<file path="src/rtl/tx_sched_pkg.sv">
// Shared types and constants for the transmit frame scheduler: state encoding,
// default framing bytes and the CRC-8 (poly 0x07, MSB first) byte step.
package tx_sched_pkg;

    typedef enum logic [2:0] {
        ST_IDLE,
        ST_SOF,
        ST_HDR,
        ST_LEN,
        ST_PAYLOAD,
        ST_CHK,
        ST_ABORT,
        ST_PRBS
    } state_t;

    localparam logic [7:0] DEF_IDLE_BYTE  = 8'hBC;
    localparam logic [7:0] DEF_SOF_BYTE   = 8'hFB;
    localparam logic [7:0] DEF_ABORT_BYTE = 8'hFD;
    localparam logic [7:0] DEF_HDR_TAG    = 8'hA0;

    function automatic logic [7:0] crc8_step(input logic [7:0] crc_in, input logic [7:0] data);
        logic [7:0] c;
        c = crc_in ^ data;
        for (int i = 0; i < 8; i++) begin
            c = c[7] ? ((c << 1) ^ 8'h07) : (c << 1);
        end
        return c;
    endfunction

endpackage

</file>
<file path="src/rtl/tx_check8.sv">
// Frame check accumulator: modular byte sum by default, CRC-8 (poly 0x07, init 0)
// when TX_SCHED_CRC8_EN is defined. Clear has priority over enable.
module tx_check8
    import tx_sched_pkg::*;
(
    input  logic       clk_bit,
    input  logic       rst,
    input  logic       clear,
    input  logic       enable,
    input  logic [7:0] byte_in,
    output logic [7:0] chk
);

    logic [7:0] chk_reg;
    logic [7:0] chk_next;

`ifdef TX_SCHED_CRC8_EN
    assign chk_next = crc8_step(chk_reg, byte_in);
`else
    assign chk_next = chk_reg + byte_in;
`endif

    always_ff @(posedge clk_bit or posedge rst) begin
        if (rst) begin
            chk_reg <= 8'h00;
        end else if (clear) begin
            chk_reg <= 8'h00;
        end else if (enable) begin
            chk_reg <= chk_next;
        end
    end

    assign chk = chk_reg;

endmodule

</file>
<file path="src/rtl/tx_frame_scheduler.sv">
// Feeds the 8b/10b transmitter one byte per word slot: round-robin between two
// byte sources, SOF/HDR/LEN/payload/CHK framing, IDLE fill and PRBS sequencing.
module tx_frame_scheduler
    import tx_sched_pkg::*;
#(
    parameter logic [7:0] IDLE_BYTE  = DEF_IDLE_BYTE,
    parameter logic [7:0] SOF_BYTE   = DEF_SOF_BYTE,
    parameter logic [7:0] ABORT_BYTE = DEF_ABORT_BYTE,
    parameter logic [7:0] HDR_TAG    = DEF_HDR_TAG
) (
    input  logic        clk_bit,
    input  logic        rst,
    input  logic        word_strobe,
    output logic [7:0]  tx_byte,
    output logic        prbs_on,
    input  logic        prbs_req,
    input  logic [1:0]  src_valid,
    input  logic [15:0] src_data,
    input  logic [15:0] src_len,
    output logic [1:0]  src_ready,
    output logic        busy,
    output logic        frame_done,
    output logic        underrun_err
);

    state_t     state_reg;
    logic [7:0] tx_byte_reg;
    logic [7:0] len_reg;
    logic [7:0] cnt_reg;
    logic       grant_reg;
    logic       rr_reg;
    logic       prbs_on_reg;
    logic       prbs_dly_reg;
    logic       frame_done_reg;
    logic       underrun_reg;

    logic       mask;
    logic       eff_strobe;
    logic       xfer_slot;
    logic       sel_valid;
    logic [7:0] sel_data;
    logic       idle_grant;
    logic [7:0] idle_len;
    logic       chk_clear;
    logic       chk_en;
    logic [7:0] chk_byte;
    logic [7:0] chk_value;

    // The transmitter's word strobe is unreliable while it runs PRBS and for the
    // cycle after it leaves, so strobes are ignored across that whole window.
    assign mask       = prbs_on_reg | prbs_dly_reg;
    assign eff_strobe = word_strobe & ~mask;

    assign xfer_slot  = eff_strobe &
                        ((state_reg == ST_LEN) || (state_reg == ST_PAYLOAD && cnt_reg != 8'd0));
    assign sel_valid  = grant_reg ? src_valid[1] : src_valid[0];
    assign sel_data   = grant_reg ? src_data[15:8] : src_data[7:0];

    // On a tie the channel that did not win last time is granted.
    assign idle_grant = (src_valid == 2'b11) ? ~rr_reg : src_valid[1];
    assign idle_len   = idle_grant ? src_len[15:8] : src_len[7:0];

    for (genvar gi = 0; gi < 2; gi++) begin : g_ready
        assign src_ready[gi] = xfer_slot & src_valid[gi] & (grant_reg == 1'(gi));
    end

    always_comb begin
        chk_byte = sel_data;
        chk_en   = 1'b0;
        if (eff_strobe) begin
            if (state_reg == ST_SOF) begin
                chk_byte = HDR_TAG | {7'b0, grant_reg};
                chk_en   = 1'b1;
            end else if (state_reg == ST_HDR) begin
                chk_byte = len_reg;
                chk_en   = 1'b1;
            end else if (xfer_slot && sel_valid) begin
                chk_en   = 1'b1;
            end
        end
    end

    assign chk_clear = eff_strobe && (state_reg == ST_CHK || state_reg == ST_ABORT);

    tx_check8 u_check (
        .clk_bit (clk_bit),
        .rst     (rst),
        .clear   (chk_clear),
        .enable  (chk_en),
        .byte_in (chk_byte),
        .chk     (chk_value)
    );

    always_ff @(posedge clk_bit or posedge rst) begin
        if (rst) begin
            state_reg      <= ST_IDLE;
            tx_byte_reg    <= IDLE_BYTE;
            len_reg        <= 8'h00;
            cnt_reg        <= 8'h00;
            grant_reg      <= 1'b0;
            rr_reg         <= 1'b1;
            prbs_on_reg    <= 1'b0;
            prbs_dly_reg   <= 1'b0;
            frame_done_reg <= 1'b0;
            underrun_reg   <= 1'b0;
        end else begin
            frame_done_reg <= 1'b0;
            underrun_reg   <= 1'b0;
            prbs_dly_reg   <= prbs_on_reg;
            // PRBS exit is not strobe-gated since strobes are masked throughout.
            if (state_reg == ST_PRBS) begin
                if (!prbs_req) begin
                    prbs_on_reg <= 1'b0;
                    tx_byte_reg <= IDLE_BYTE;
                    state_reg   <= ST_IDLE;
                end
            end else if (eff_strobe) begin
                case (state_reg)
                    ST_IDLE: begin
                        if (prbs_req) begin
                            prbs_on_reg <= 1'b1;
                            tx_byte_reg <= IDLE_BYTE;
                            state_reg   <= ST_PRBS;
                        end else if (|src_valid) begin
                            grant_reg   <= idle_grant;
                            rr_reg      <= idle_grant;
                            len_reg     <= idle_len;
                            cnt_reg     <= idle_len;
                            tx_byte_reg <= SOF_BYTE;
                            state_reg   <= ST_SOF;
                        end else begin
                            tx_byte_reg <= IDLE_BYTE;
                        end
                    end
                    ST_SOF: begin
                        tx_byte_reg <= HDR_TAG | {7'b0, grant_reg};
                        state_reg   <= ST_HDR;
                    end
                    ST_HDR: begin
                        tx_byte_reg <= len_reg;
                        state_reg   <= ST_LEN;
                    end
                    ST_LEN, ST_PAYLOAD: begin
                        if (state_reg == ST_PAYLOAD && cnt_reg == 8'd0) begin
                            tx_byte_reg <= chk_value;
                            state_reg   <= ST_CHK;
                        end else if (sel_valid) begin
                            tx_byte_reg <= sel_data;
                            state_reg   <= ST_PAYLOAD;
                            // The LEN-slot byte is the first of len+1, so it does not count down.
                            if (state_reg == ST_PAYLOAD) begin
                                cnt_reg <= cnt_reg - 8'd1;
                            end
                        end else begin
                            tx_byte_reg  <= ABORT_BYTE;
                            underrun_reg <= 1'b1;
                            state_reg    <= ST_ABORT;
                        end
                    end
                    ST_CHK: begin
                        tx_byte_reg    <= IDLE_BYTE;
                        frame_done_reg <= 1'b1;
                        state_reg      <= ST_IDLE;
                    end
                    ST_ABORT: begin
                        tx_byte_reg <= IDLE_BYTE;
                        state_reg   <= ST_IDLE;
                    end
                    default: begin
                        tx_byte_reg <= IDLE_BYTE;
                        state_reg   <= ST_IDLE;
                    end
                endcase
            end
        end
    end

    assign tx_byte      = tx_byte_reg;
    assign prbs_on      = prbs_on_reg;
    assign busy         = (state_reg != ST_IDLE);
    assign frame_done   = frame_done_reg;
    assign underrun_err = underrun_reg;

endmodule
</file>
<file path="config.mk">
export PLATFORM = asap7
export DESIGN_NAME = tx_frame_scheduler
export DESIGN_NICKNAME = d
export VERILOG_FILES = /design/src/rtl/tx_sched_pkg.sv /design/src/rtl/tx_check8.sv /design/src/rtl/tx_frame_scheduler.sv
export SDC_FILE = /design/constraint.sdc
export NUM_CORES = 1
export LEC_CHECK = 0
export BUFFER_PORTS_ARGS = -buffer_cell BUFx4_ASAP7_75t_R
export CAP_MARGIN = 20
export CORE_ASPECT_RATIO = 1.1
export CORE_MARGIN = 0.75
export CORE_UTILIZATION = 55
export CORNER = TC
export CTS_BUF_LIST = BUFx2_ASAP7_75t_R
export CTS_CLUSTER_DIAMETER = 20
export DETAILED_ROUTE_END_ITERATION = 10
export PLACE_DENSITY_LB_ADDON = 0.15
export SYNTH_ARGS = -nofsm -noshare
export SYNTH_HDL_FRONTEND = slang
export SYNTH_SLANG_ARGS = --single-unit
export TNS_END_PERCENT = 10
</file>
<file path="constraint.sdc">
# times in ps, capacitances in fF
create_clock -name clk_bit -period 1194 [get_ports clk_bit]
set_input_delay 0 -clock clk_bit [delete_from_list [all_inputs] [get_ports clk_bit]]
set_output_delay 0 -clock clk_bit [all_outputs]
set_load 5 [all_outputs]
</file>
After elaboration in Yosys (flattened, before gate mapping)
Index checks and enable logic that the tools add are counted.

Memories: 0. Flip-flop bits (word level): 41. Bits in writable memories: 0. Logic and storage cells: 110. Bits in latches: 0. ROM bits: 0. Output and inout bits: 14. Input port bits: 38.

Multiply operators: 0. Muxes and demuxes: 48. Div/mod/pow operators: 0. Shifts and indexed selects: 0. Reduce and logical (&&, ||, !) cells: 22. Add/sub/neg operators: 2. Bitwise logic cells: 12. Equality and inequality tests: 15. Order comparisons: 0.

Operators with widths (number): two-way mux 8 bit (17); case mux 8 bit (4 select lines) (1); two-way mux 1 bit (19); case mux 8 bit (2 select lines) (1); two-way mux 3 bit (5); two-way mux 7 bit (2); == test 3 bit, second input constant (4); inequality test 2 bit, second input constant (6); case mux 3 bit (4 select lines) (1); nonzero test 2 bit (5); adder 8 bit (1); logical NOT 8 bit (1); AND reduction 8 bit (1); nonzero test 8 bit (1); subtractor 8 x 1 -> 8 bit, second input constant (1); AND 1 bit (6); == test 3 x 2 -> 1 bit, second input constant (2); inverter 1 bit (5); AND reduction 5 bit (1); logical AND 1 bit (4); two-way mux 2 bit (2); inequality test 4 bit, second input constant (1); AND reduction 4 bit (1); OR reduction 2 bit (2); 8 further kinds (9).

Logic depth before layout (Yosys ltp)
Gate-level depths: netlist of the first run.

Depth in word-level cells: 11. Gate-level depth with buffers: 15. Depth with buffers taken out: 13.

Cells and area by module
From an unflattened synthesis of the first run, not the netlist that was laid out.

Cell total of the unflattened synthesis: 370. Area total of the unflattened synthesis: 47.750 um^2.

By module, submodules not included: tx_frame_scheduler (cells each 290, sequential area each 12.510 um^2, instances 1, area each 37.383 um^2); tx_check8 (cells each 80, sequential area each 3.033 um^2, instances 1, area each 10.366 um^2).

Worst setup path after synthesis of the first run
OpenSTA, ideal clock, no wires.

Path type: reg2reg. Start point: register state_reg[0]. End point: register u_check.chk_reg[6], in the netlist u_check.chk[6]. Required time: 1175.0 ps. Slack: 743.1 ps. Path buffers: 2. Clock period less this slack: 450.9 ps. Stages on the path, launching flop included: 16. Arrival: 431.9 ps. Setup time: 19.0 ps. Cells stage by stage: DFFASRHQNx1 BUFx6f XOR2x2 AND3x1 BUFx6f OR3x1 AND2x2 INVx1 FAx1 MAJx2 MAJx2 MAJx2 OAI21x1 XNOR2x2 OAI21x1 AO21x1.

Word-level cells in the longest chain between the ends: 10. Elaborated cells on any way between the ends: 23. Classes of those cells: add/sub: 1; eq/ne: 6; mux: 9; bitwise: 1; reduce/logical: 6.

Ends and longest elaborated chain: start, declared (RTL line tx_frame_scheduler.sv:26) `state_t state_reg;`; start signal, assigned (RTL line tx_frame_scheduler.sv:96) `state_reg <= ST_IDLE;`; start signal, assigned (RTL line tx_frame_scheduler.sv:115) `state_reg <= ST_IDLE;`; start signal, assigned (RTL line tx_frame_scheduler.sv:123) `state_reg <= ST_PRBS;`; parallel branches: the longest is 10 deep, another holds adder 8 bit; end signal, assigned (RTL line tx_check8.sv:29) `chk_reg <= chk_next;`; end, declared (RTL line tx_check8.sv:14) `logic [7:0] chk_reg;`.

Parallel ways; which one is timed is not known. The select of a mux whose other input is x is not followed. A chain may end at the register's enable or synchronous reset.

Final worst setup path of the first run
Start point: register grant_reg. End point: register u_check.chk_reg[6], in the netlist u_check.chk[6].

Word-level cells in the longest chain between the ends: 7. Elaborated cells on any way between the ends: 14. Classes of those cells: add/sub: 1; mux: 11; reduce/logical: 2.

Ends and longest elaborated chain: start, declared (RTL line tx_frame_scheduler.sv:30) `logic grant_reg;`; start signal, assigned (RTL line tx_frame_scheduler.sv:125) `grant_reg <= idle_grant;`; two-way mux 8 bit / two-way mux 1 bit (equally long branches) (RTL line tx_frame_scheduler.sv:57, tx_frame_scheduler.sv:56); two-way mux 8 bit / logical AND 1 bit (equally long branches) (RTL line tx_frame_scheduler.sv:74, tx_frame_scheduler.sv:77); two-way mux 8 bit / two-way mux 1 bit (equally long branches) (RTL line tx_frame_scheduler.sv:71, tx_frame_scheduler.sv:77); two-way mux 8 bit / two-way mux 1 bit (equally long branches) (RTL line tx_frame_scheduler.sv:70, tx_frame_scheduler.sv:74); adder 8 bit / two-way mux 1 bit (equally long branches) (RTL line tx_check8.sv:20, tx_frame_scheduler.sv:71); two-way mux 8 bit / two-way mux 1 bit (equally long branches) (RTL line tx_check8.sv:28, tx_frame_scheduler.sv:70); two-way mux 8 bit / nonzero test 2 bit (equally long branches).

Several ways; a longest one is shown, not always the timed one. The select of a mux whose other input is x is not followed.

==> metrics.md, run 1 <==
| Metric | Value |
|---|---|
| Largest net degree at the start of global routing | `42` |
| First-pass GRT wire length | `1600 um` |
| GRT Util Overall | `0.112` |
| Fmax | `1.92 GHz` |
| Initial Util | `0.569` |
| Final nets | `483` |
| Fin Setup TNS | `0 ps` |
| WL final | `991 um` |
| Setup CP Type | `reg2reg` |
| Synth top area cells | `DFFASRHQNx1 (35%), AO21x1 (7.0%), AND2x2 (6.2%)` |
| Final min period | `521 ps` |
| Maxcap violations | `0` |
| Final setup violation count | `0` |
| Crit path largest cell delay | `100 ps` |
| FP Rows | `34` |
| Detailed placer's ending HPWL | `766 um` |
| Leak | `39.8 nW` |
| Worst Skew | `7.21 ps` |
| Critical path's most frequent cell | `MAJx2` |
| RSZ-0062 raised after global routing | `no` |
| Share of layout cells above drive strength 1 | `0.384` |
| I/O pins | `52` |
| WP data required | `1233 ps` |
| Via count | `3647` |
| Final worst path period share | `0.436` |
| Min-Delay Path Class | `in2async` |
| Vias in the first global route | `3335` |
| Cells after synthesis | `347` |
| IO Port Bufs | `51` |
| Ys flop type | `DFFASRHQNx1` |
| Arr. time, crit path | `560 ps` |
| Max clock buf depth | `2` |
| Cts bufs inserted | `5` |
| Post-synthesis register bit count | `41` |
| Filler cell count in the final layout | `447` |
| # DRC | `0` |
| Skew-Pair Late Insertion Delay | `58 ps` |
| Congestion Overflow GR | `0` |
| CP cell instances | `INVx1 > AOI21x1 > OR3x1 > AND2x2 > INVx1 > FAx1 > MAJx2 > MAJx2 > MAJx2 > OAI21x1 > XNOR2x2 > OAI21x1 > AO21x1` |
| Clock Sinks | `41` |
| RD Place Congestion | `0.605` |
| Area leader, netlist | `DFFASRHQNx1` |
| Die X | `10.1 um` |
| Seq/Total Area, Yosys | `0.346` |
| Area Overhead vs Synth | `20.8%` |
| Initial DRC count | `76` |
| Library cells used by synthesis | `31` |
| Total Die Area | `111 um2` |
| CP Max Fanout | `12` |
| Core ar. | `78.8 um2` |
| Routed WL per cell | `1.93 um` |
| Tot Pwr | `0.000307 W` |
| Maximum vdd drop | `1.31 mV` |
| Async set-reset flop share out of synthesis | `1.00` |
| Worst setup EP type | `flip-flop` |
| Synth top area share | `0.346` |
| Antenna diode count | `0` |
| Root Driver | `BUFx2` |
| Top cell family by delay on the critical path | `adder cells` |
| Most common cell in the netlist | `DFFASRHQNx1` |
| Buffers & Inverters on Critical Path | `2` |
| Worst Setup Start Kind | `flip-flop` |
| Die height | `11.0 um` |
| Worst-Margin Slew | `135 ps` |
| Vias per inst | `7.11` |
| CTS H-tree depth | `2` |
| Antenna Nets Post-Route | `0` |
| Count of final hold-check violations | `0` |
| Synthesis Warnings | `1` |
| CTS tree | `built` |
| Top post-synthesis cells by count | `DFFASRHQNx1 (41), AO21x1 (36), INVx1 (33)` |
| Reg clk slew, reported paths | `43 ps` |
| Slew HR | `0.580` |
| Mapped Area | `44.9 um2` |
| Avg Cell Area, Syn | `0.129 um2` |
| Pwr/cell area | `5670 mW/mm2` |
| Status | `finished, final reports clean` |
| Post-CTS Setup Bufs | `0` |
| Final Max Slew Viols | `0` |
| DRT Pass-1 Iters | `4` |
| Slowest library cell on the worst path | `DFFASRHQNx1` |
==> routing by layer <==
metal,global-route usage,routed length (um)
M3,0.243,517
M5,0.0192,21
M4,0.0268,108
M7,0,0
M6,0,0
M2,0.254,343
==> worst register-to-register path, delay by kind of cell (launching register included) <==
kind	cells	stage delay, ps
AO/OA/AOI/OAI	4	82
XOR/XNOR	1	38
adder cells (fa/ha/maj)	4	125
buffers and inverters	2	90
flip-flops	1	100
AND/OR/NAND/NOR	2	69
==> report_power, final <==
part / total, W / internal [W] / leakage (nW) / switching [W]
logic: 0.000198 / 0.0000952 / 32.0 / 0.000103
registers: 0.0000893 / 0.0000661 / 7.27 / 0.0000232
clock network: 0.0000201 / 0.00000532 / 0.597 / 0.0000147
==> cells by family after synthesis <==
| group | after synthesis | share of synthesized area |
|---|---|---|
| compound gates | 129 | 0.317 |
| other cells | 1 | 0.000975 |
| buf+inv | 48 | 0.0598 |
| xor+xnor | 8 | 0.0286 |
| fa+ha+maj | 6 | 0.0192 |
| simple gates | 114 | 0.228 |
| flops | 41 | 0.346 |
==> stage by stage <==
step / hold slack [ps] / setup WS [ps] / util / cells / instance area (um2)
final: 0.295 / 673 / 0.688 / 513 / 54.2
after global routing: 1.25 / 651 / 0.688 / 513 / 54.2
after CTS: 0.486 / 678 / 0.687 / 512 / 54.1
after detailed placement: 49.4 / 688 / 0.668 / 492 / 52.7
after global placement: 49.5 / 696 / 0.668 / 492 / 52.7
after floorplan: 19.2 / 743 / - / 387 / 46.6
==> layout by cell type (no fill, tap or decap), types with 2 or more instances in the layout <==
cell         netlist  layout
OR3x1             13      13
OAI22x1            7       7
XNOR2x2            5       5
AND3x1            25      25
BUFx2             13      18
XOR2x2             3       3
TIEHIx1            1      41
NAND2x1           17      17
OR2x2             10      10
OAI21x1           16      16
NAND3x1            2       2
AND2x2            32      32
AO21x1            36      36
NOR2x1            10      10
BUFx4              0      51
OA22x2             5       5
INVx2              0       2
DFFASRHQNx1       41      41
AOI21x1           19      19
AND4x1             2       2
AO32x1             6       6
INVx1             33      33
MAJx2              5       5
AO221x1            2       2
OA211x2            9       9
OA21x2            27      27
==> path summary, 6_finish.rpt <==
| path | startpoint | to | slack (ps) | cells after the start |
|---|---|---|---|---|
| worst max-delay path | grant_reg | u_check.chk[6] | 673 | 13 |
| worst min-delay path | rst | frame_done | 0.3 | 4 |
| worst max register to register | grant_reg | u_check.chk[6] | 673 | 13 |
| worst min register to register | tx_byte[7] | tx_byte[7] | 54 | 1 |
| max in group asynchronous | rst | rr_reg | 1117 | 4 |
| min in group clk_bit | src_len[2] | len_reg[2] | 3 | 4 |
==> final cells by class <==
cell class | count | area [um2] | share of cell area
Clock buffer | 5 | 0.365 | 0.00672
Clock inverter | 3 | 0.233 | 0.00430
Inverter | 33 | 1.44 | 0.0266
Multi-Input combinational cell | 257 | 26.6 | 0.491
Sequential cell | 41 | 15.5 | 0.287
Tap cell | 68 | 1.98 | 0.0366
Tie cell | 41 | 1.79 | 0.0331
Timing Repair Buffer | 65 | 6.24 | 0.115
==> timing repair <==
item	4_1_cts	5_1_grt
resized for setup	0	0
hold buffers	12	1
setup endpoints to repair	0	0
hold endpoints to repair	51	1
Power figures use the tool's default switching activity.
==> run 2: changes to the inputs <==
ABC_AREA = 1   (was default)
clock period = 538 ps   (was 1194 ps; I/O delays follow)
==> metrics.md, run 2 <==
| Metric | Value |
|---|---|
| Cells after synthesis | `411 (+18%)` |
| RSZ-0062 raised after global routing | `no` |
| Detailed placer's ending HPWL | `840 um (+9.6%)` |
| Area leader, netlist | `DFFASRHQNx1` |
| Maximum vdd drop | `2.69 mV (+110%)` |
| Status | `finished, final reports clean` |
| Area Overhead vs Synth | `19.9%` |
| Skew-Pair Late Insertion Delay | `58 ps (about the same)` |
| Simple-gate area share of the yosys netlist | `0.308 (+0.0807)` |
| Pwr/cell area | `11800 mW/mm2 (+110%)` |
| First-pass GRT wire length | `1680 um (+4.9%)` |
| Library cells used by synthesis | `37 (+19%)` |
| Switch share | `0.510 (+0.0521)` |
| Worst Setup Start Kind | `flip-flop` |
| Vias per inst | `6.38 (-10%)` |
| Final worst path period share | `0.813 (+0.377)` |
| Resize count post-CTS | `0 (unchanged)` |
| RD Place Congestion | `0.592 (-2.1%)` |
| Avg Cell Area, Syn | `0.122 um2 (-5.3%)` |
| Reg clk slew, reported paths | `42 ps (about the same)` |
| Congestion Overflow GR | `0 (unchanged)` |
| Net switching power | `0.000363 W (+160%)` |
| CTS H-tree depth | `2 (unchanged)` |
| Fin Setup TNS | `0 ps (unchanged)` |
| Worst-Margin Slew | `140 ps (+5.78 ps)` |
| Filler cell count in the final layout | `515 (+15%)` |
| Final Max Slew Viols | `0 (unchanged)` |
| Largest family of logic cells by synthesized area | `simple AND/OR/NAND/NOR gates` |
| Most frequent cells in the layout | `INVx1 (61), BUFx4 (51), NAND2x1 (46)` |
| Fmax | `2.29 GHz (+19%)` |
| CP Max Fanout | `9 (-3)` |
| Cts bufs inserted | `5 (unchanged)` |
| Synthesis Warnings | `1 (unchanged)` |
| Antenna Nets Post-Route | `0 (unchanged)` |
| Arr. time, crit path | `474 ps (-86 ps)` |
| Top post-synthesis cells by count | `INVx1 (61), NAND2x1 (46), AO21x1 (44)` |
| Antenna diode count | `0 (unchanged)` |
| Buffers & Inverters on Critical Path | `1 (-1)` |
| Comb power frac | `0.663 (+0.019)` |
| Most common cell in the netlist | `INVx1` |
| Most common cell after layout, fill and taps aside | `INVx1` |
| Slowest library cell on the worst path | `DFFASRHQNx1` |
| Die height | `11.5 um (+5.1%)` |
| Setup CP Type | `reg2reg` |
| Share of layout cells above drive strength 1 | `0.280 (-0.104)` |
| Reg area | `15.5 um2 (unchanged)` |
| Post-CTS Setup Bufs | `0 (unchanged)` |
| Clock group share of total power | `0.063 (-0.002)` |
| Sequential Power Share | `0.273 (-0.017)` |
| Routed WL per cell | `1.73 um (-11%)` |
| Min-Delay Path Class | `in2reg` |
| Adder-cell share of the synthesized area | `0.00405 (-0.0151)` |
| Final min period | `438 ps (-83.6 ps)` |
| Setup WS post-layout | `100 ps (-572 ps)` |
| GRT Util Overall | `0.107 (-0.00568)` |
| Critical path's most frequent cell | `NAND2x1` |
| FP Rows | `36 (+5.9%)` |
| Crit path largest cell delay | `113 ps (+13 ps)` |
| Total Die Area | `123 um2 (+10%)` |
| CTS Hold Bufs | `19 (+7)` |
| # DRC | `0 (unchanged)` |
| Worst Skew | `6.59 ps (-0.624 ps)` |
| IO Port Bufs | `51 (unchanged)` |
| Async set-reset flop share out of synthesis | `1.00 (unchanged)` |
| Synth top area share | `0.309 (-0.0376)` |
| CP cell instances | `NAND2x1 > NOR2x2 > OAI21x1 > NAND2x1 > AOI21x1 > FAx1 > NOR3x1 > INVx1 > NAND2x1 > XOR2x2 > OAI21x1` |
| CTS tree | `built` |
| WP data required | `575 ps (-659 ps)` |
| Post-synthesis register bit count | `41 (unchanged)` |
| Maxcap violations | `0 (unchanged)` |
| Place WS | `106 ps (-582 ps)` |
| Initial Util | `0.571 (+0.00157)` |
| Mapped Area | `50.3 um2 (+12%)` |
| XOR/XNOR share of the synthesized area | `0.0162 (-0.0124)` |
| Largest net degree at the start of global routing | `27 (-36%)` |
| WL final | `1030 um (+3.4%)` |
| I/O pins | `52 (unchanged)` |
| Final setup violation count | `0 (unchanged)` |
| Max clock buf depth | `2 (unchanged)` |
| Final nets | `559 (+16%)` |
| Core ar. | `88.2 um2 (+12%)` |
| Multi-input logic area | `30.4 um2 (+14%)` |
| DRT Pass-1 Iters | `4 (unchanged)` |
| Via count | `3785 (+3.8%)` |
| Top cell family by delay on the critical path | `simple AND/OR/NAND/NOR gates` |
| Vias in the first global route | `3604 (+8.1%)` |
| Leak | `42.3 nW (+6.2%)` |
| Internal | `0.000349 W (+110%)` |
| Slew HR | `0.561 (-0.0181)` |
| Seq/Total Area, Yosys | `0.309 (-0.0376)` |
| Initial DRC count | `67 (-12%)` |
| Root Driver | `BUFx2` |
| Synth top area cells | `DFFASRHQNx1 (31%), NAND2x1 (8.0%), AO21x1 (7.6%)` |
| Die X | `10.6 um (+5.0%)` |
| Clock Sinks | `41 (unchanged)` |
| Ys flop type | `DFFASRHQNx1` |
| Count of final hold-check violations | `0 (unchanged)` |
| Worst setup EP type | `flip-flop` |
| Compound-gate portion of the synthesized area | `0.274 (-0.0432)` |
-- run 2: worst paths after layout --
path / startpoint / to / slack (ps) / depth (start not counted)
min: src_len[1] / len_reg[1] / 2 / 5
min reg2reg: cnt_reg[4] / cnt_reg[4] / 55 / 1
max: state_reg[1] / u_check.chk[4] / 100 / 11
max reg2reg: state_reg[1] / u_check.chk[4] / 100 / 11
min in group asynchronous: rst / cnt_reg[2] / 8 / 4
max in group asynchronous: rst / tx_byte[7] / 419 / 5
-- run 2: cell type report --
class / instances / share of cell area
inverter: 66 / 0.0503
sequential: 41 / 0.258
clock inverter: 2 / 0.00290
tap: 72 / 0.0348
timing repair buffer: 73 / 0.115
multi-input combinational: 292 / 0.503
clock buffer: 6 / 0.00725
tie: 41 / 0.0297
-- run 2: tightest hold or removal path, cell delays in order --
cell	delay [ps]
BUFx4	21
AND2x2	20
AOI21x1	12
OR3x1	18
OAI21x1	8
-- run 2: cells by family (layout without fill, tap and decap cells) --
group | Yosys count | in the layout
and+or+nand+nor | 158 | 158
AOI/OAI and AO/OA | 128 | 128
buffers and inverters | 77 | 147
DFF | 41 | 41
xor gates and xnor gates | 5 | 5
adders and majority gates | 1 | 1
other | 1 | 41
-- run 2: power by group through the flow --
stage	sequential [W]	combinational [W]	clock (W)
finish	0.000194	0.000472	0.0000451
global route	0.000197	0.000494	0.0000481
CTS	0.000194	0.000471	0.0000459
detailed placement	0.000198	0.000467	0
global placement	0.000197	0.000463	0
floorplan	0.000183	0.000425	0
-- run 2: routing by layer --
| metal | GRT usage | routed length, um | part of all wire | vias to the layer above |
|---|---|---|---|---|
| M1 | - | - | - | 1510 |
| M2 | 0.229 | 362 | 0.35 | 2055 |
| M3 | 0.240 | 567 | 0.55 | 178 |
| M4 | 0.0188 | 63 | 0.061 | 42 |
| M5 | 0.0260 | 31 | 0.030 | 0 |
| M6 | 0 | 0 | 0 | 0 |
| M7 | 0 | 0 | 0 | - |
-- run 2: through the flow --
stage	utilization	area [um2]	hold WS, ps	std cells	power [W]
6_report	0.684	60.3	1.78	593	0.000711
5_1_grt	0.684	60.3	0.877	593	0.000739
4_1_cts	0.684	60.3	0.797	593	0.000711
3_5_place_dp	0.662	58.3	39.5	566	0.000665
3_3_place_gp	0.662	58.3	39.2	566	0.000659
2_1_floorplan	-	52.1	10.1	451	0.000608
==> run 3: changes to the inputs <==
clock period = 430 ps   (was 538 ps; I/O delays follow)
==> metrics.md, run 3 (same netlist as run 2, synthesis figures left out) <==
| Metric | Value |
|---|---|
| Total Die Area | `123 um2 (unchanged)` |
| Fin Setup TNS | `0 ps (unchanged)` |
| Die X | `10.6 um (unchanged)` |
| CTS tree | `built` |
| Count of final hold-check violations | `0 (unchanged)` |
| Filler cell count in the final layout | `496 (-3.7%)` |
| Die height | `11.5 um (unchanged)` |
| WP data required | `465 ps (-109 ps)` |
| # DRC | `0 (unchanged)` |
| DRT Pass-1 Iters | `4 (unchanged)` |
| Initial DRC count | `51 (-24%)` |
| Reg clk slew, reported paths | `38 ps (-5 ps)` |
| Internal | `0.000444 W (+27%)` |
| CTS H-tree depth | `2 (unchanged)` |
| Initial Util | `0.571 (unchanged)` |
| Final min period | `413 ps (-24.7 ps)` |
| Leak | `43.1 nW (+1.8%)` |
| WL final | `1000 um (-2.1%)` |
| Routed WL per cell | `1.68 um (-2.8%)` |
| Net switching power | `0.000451 W (+24%)` |
| Vias per inst | `6.32 (-1.0%)` |
| FP Rows | `36 (unchanged)` |
| Crit path largest cell delay | `102 ps (-11 ps)` |
| Area Overhead vs Synth | `20.6%` |
| Post-CTS Setup Bufs | `0 (unchanged)` |
| Max clock buf depth | `2 (unchanged)` |
| Arr. time, crit path | `448 ps (-26 ps)` |
| Most frequent cells in the layout | `INVx1 (61), BUFx4 (51), NAND2x1 (46)` |
| Final nets | `564 (+0.89%)` |
| Most common cell after layout, fill and taps aside | `INVx1` |
| Largest net degree at the start of global routing | `21 (-22%)` |
| Final Max Slew Viols | `0 (unchanged)` |
| First-pass GRT wire length | `1680 um (+0.24%)` |
| Setup CP Type | `reg2reg` |
| Final worst path period share | `0.960 (+0.147)` |
| Worst setup EP type | `flip-flop` |
| CP cell instances | `NAND2x1 > NOR2x2 > OAI21x1 > NAND2x1 > AOI21x1 > FAx1 > NOR3x1 > INVx1 > NAND2x1 > XOR2x2 > OAI21x1` |
| Antenna diode count | `0 (unchanged)` |
| Maximum vdd drop | `3.61 mV (+34%)` |
| I/O pins | `52 (unchanged)` |
| Congestion Overflow GR | `0 (unchanged)` |
| Worst-Margin Slew | `193 ps (+53.1 ps)` |
| Detailed placer's ending HPWL | `854 um (+1.6%)` |
| Cts bufs inserted | `5 (unchanged)` |
| Status | `finished, final reports clean` |
| Hold WS | `1.73 ps (-0.0486 ps)` |
| RD Place Congestion | `0.602 (+1.7%)` |
| RSZ-0062 raised after global routing | `no` |
| Pwr/cell area | `14700 mW/mm2 (+25%)` |
| Clock group share of total power | `0.057 (-0.006)` |
| Min-Delay Path Class | `in2reg` |
| GRT Util Overall | `0.106 (-0.000568)` |
| Worst Skew | `6.53 ps (-0.0540 ps)` |
| Critical path's most frequent cell | `NAND2x1` |
| Buffers & Inverters on Critical Path | `1 (unchanged)` |
| Maxcap violations | `0 (unchanged)` |
| Via count | `3772 (-0.34%)` |
| Antenna Nets Post-Route | `0 (unchanged)` |
| Final setup violation count | `0 (unchanged)` |
| Root Driver | `BUFx2` |
| Comb power frac | `0.679 (+0.016)` |
| Share of layout cells above drive strength 1 | `0.286 (+0.00548)` |
| Skew-Pair Late Insertion Delay | `56 ps (-2 ps)` |
| Fmax | `2.42 GHz (+6.0%)` |
| Core ar. | `88.2 um2 (unchanged)` |
| Sequential Power Share | `0.264 (-0.009)` |
| CP Max Fanout | `8 (-1)` |
| Slowest library cell on the worst path | `DFFASRHQNx1` |
| Slew HR | `0.395 (-0.166)` |
| IO Port Bufs | `51 (unchanged)` |
| Worst Setup Start Kind | `flip-flop` |
| Switch share | `0.504 (-0.00609)` |
| Top cell family by delay on the critical path | `simple AND/OR/NAND/NOR gates` |
| Clock Sinks | `41 (unchanged)` |
| Vias in the first global route | `3679 (+2.1%)` |
[run 3: cell types whose count changed in the layout (fill, tap and decap cells not counted)]
cell / change
INVx4: +1
BUFx3: +11
INVx5: -1
INVx3: -1
INVx2: +1
BUFx6f: -1
BUFx2: -6
[run 3: per-stage QoR]
stage | area (um2) | std cells | total power, W | utilization | setup slack (ps)
3_5_place_dp | 59.2 | 576 | 0.000846 | 0.671 | 19.7
3_3_place_gp | 59.2 | 576 | 0.000839 | 0.671 | 25.9
5_1_grt | 60.7 | 597 | 0.000933 | 0.688 | 3.01
4_1_cts | 60.6 | 596 | 0.000897 | 0.688 | 16.5
2_1_floorplan | 52.1 | 451 | 0.000761 | - | 46.9
6_report | 60.7 | 597 | 0.000895 | 0.688 | 17.2
[run 3: timing repair]
| action | in CTS | in global routing |
|---|---|---|
| hold buffers | 13 | 1 |
| resized for setup | 0 | 0 |
| hold endpoints to repair | 28 | 1 |
[run 3: final cells by class]
cell class                      instances  area, um2  share of cell area
Inverter                               66       3.03              0.0500
Clock buffer                            5      0.365             0.00601
Sequential cell                        41       15.5               0.256
Tie cell                               41       1.79              0.0295
Timing Repair Buffer                   78       7.36               0.121
Clock inverter                          2      0.146             0.00240
Tap cell                               72       2.10              0.0346
Multi-Input combinational cell        292       30.4               0.500
[run 3: worst paths after layout]
| path | from | slack, ps | depth (start not counted) | end |
|---|---|---|---|---|
| worst max-delay path | state_reg[2] | 17 | 11 | u_check.chk[4] |
| worst min-delay path | src_len[0] | 2 | 5 | len_reg[0] |
| worst max register to register | state_reg[2] | 17 | 11 | u_check.chk[4] |
| worst min register to register | cnt_reg[4] | 55 | 1 | cnt_reg[4] |
| max in group asynchronous | rst | 317 | 4 | len_reg[1] |
| min in group asynchronous | rst | 9 | 3 | frame_done |
[run 3: worst min-delay path: stages]
cell	delay, ps
BUFx4	21
AND2x2	20
AOI21x1	11
OR3x1	17
OAI21x1	8
[run 3: power by group through the flow]
stage | Clock (W) | Sequential [W] | Combinational, W
2_1_floorplan | 0 | 0.000229 | 0.000532
3_3_place_gp | 0 | 0.000240 | 0.000600
3_5_place_dp | 0 | 0.000241 | 0.000605
4_1_cts | 0.0000520 | 0.000237 | 0.000609
5_1_grt | 0.0000548 | 0.000240 | 0.000638
6_report | 0.0000509 | 0.000237 | 0.000608
[run 3: per-layer routing]
layer,GRT usage,wire length [um]
M6,0,0
M4,0.0194,67
M2,0.222,345
M3,0.244,560
M5,0.0247,30
M7,0,0
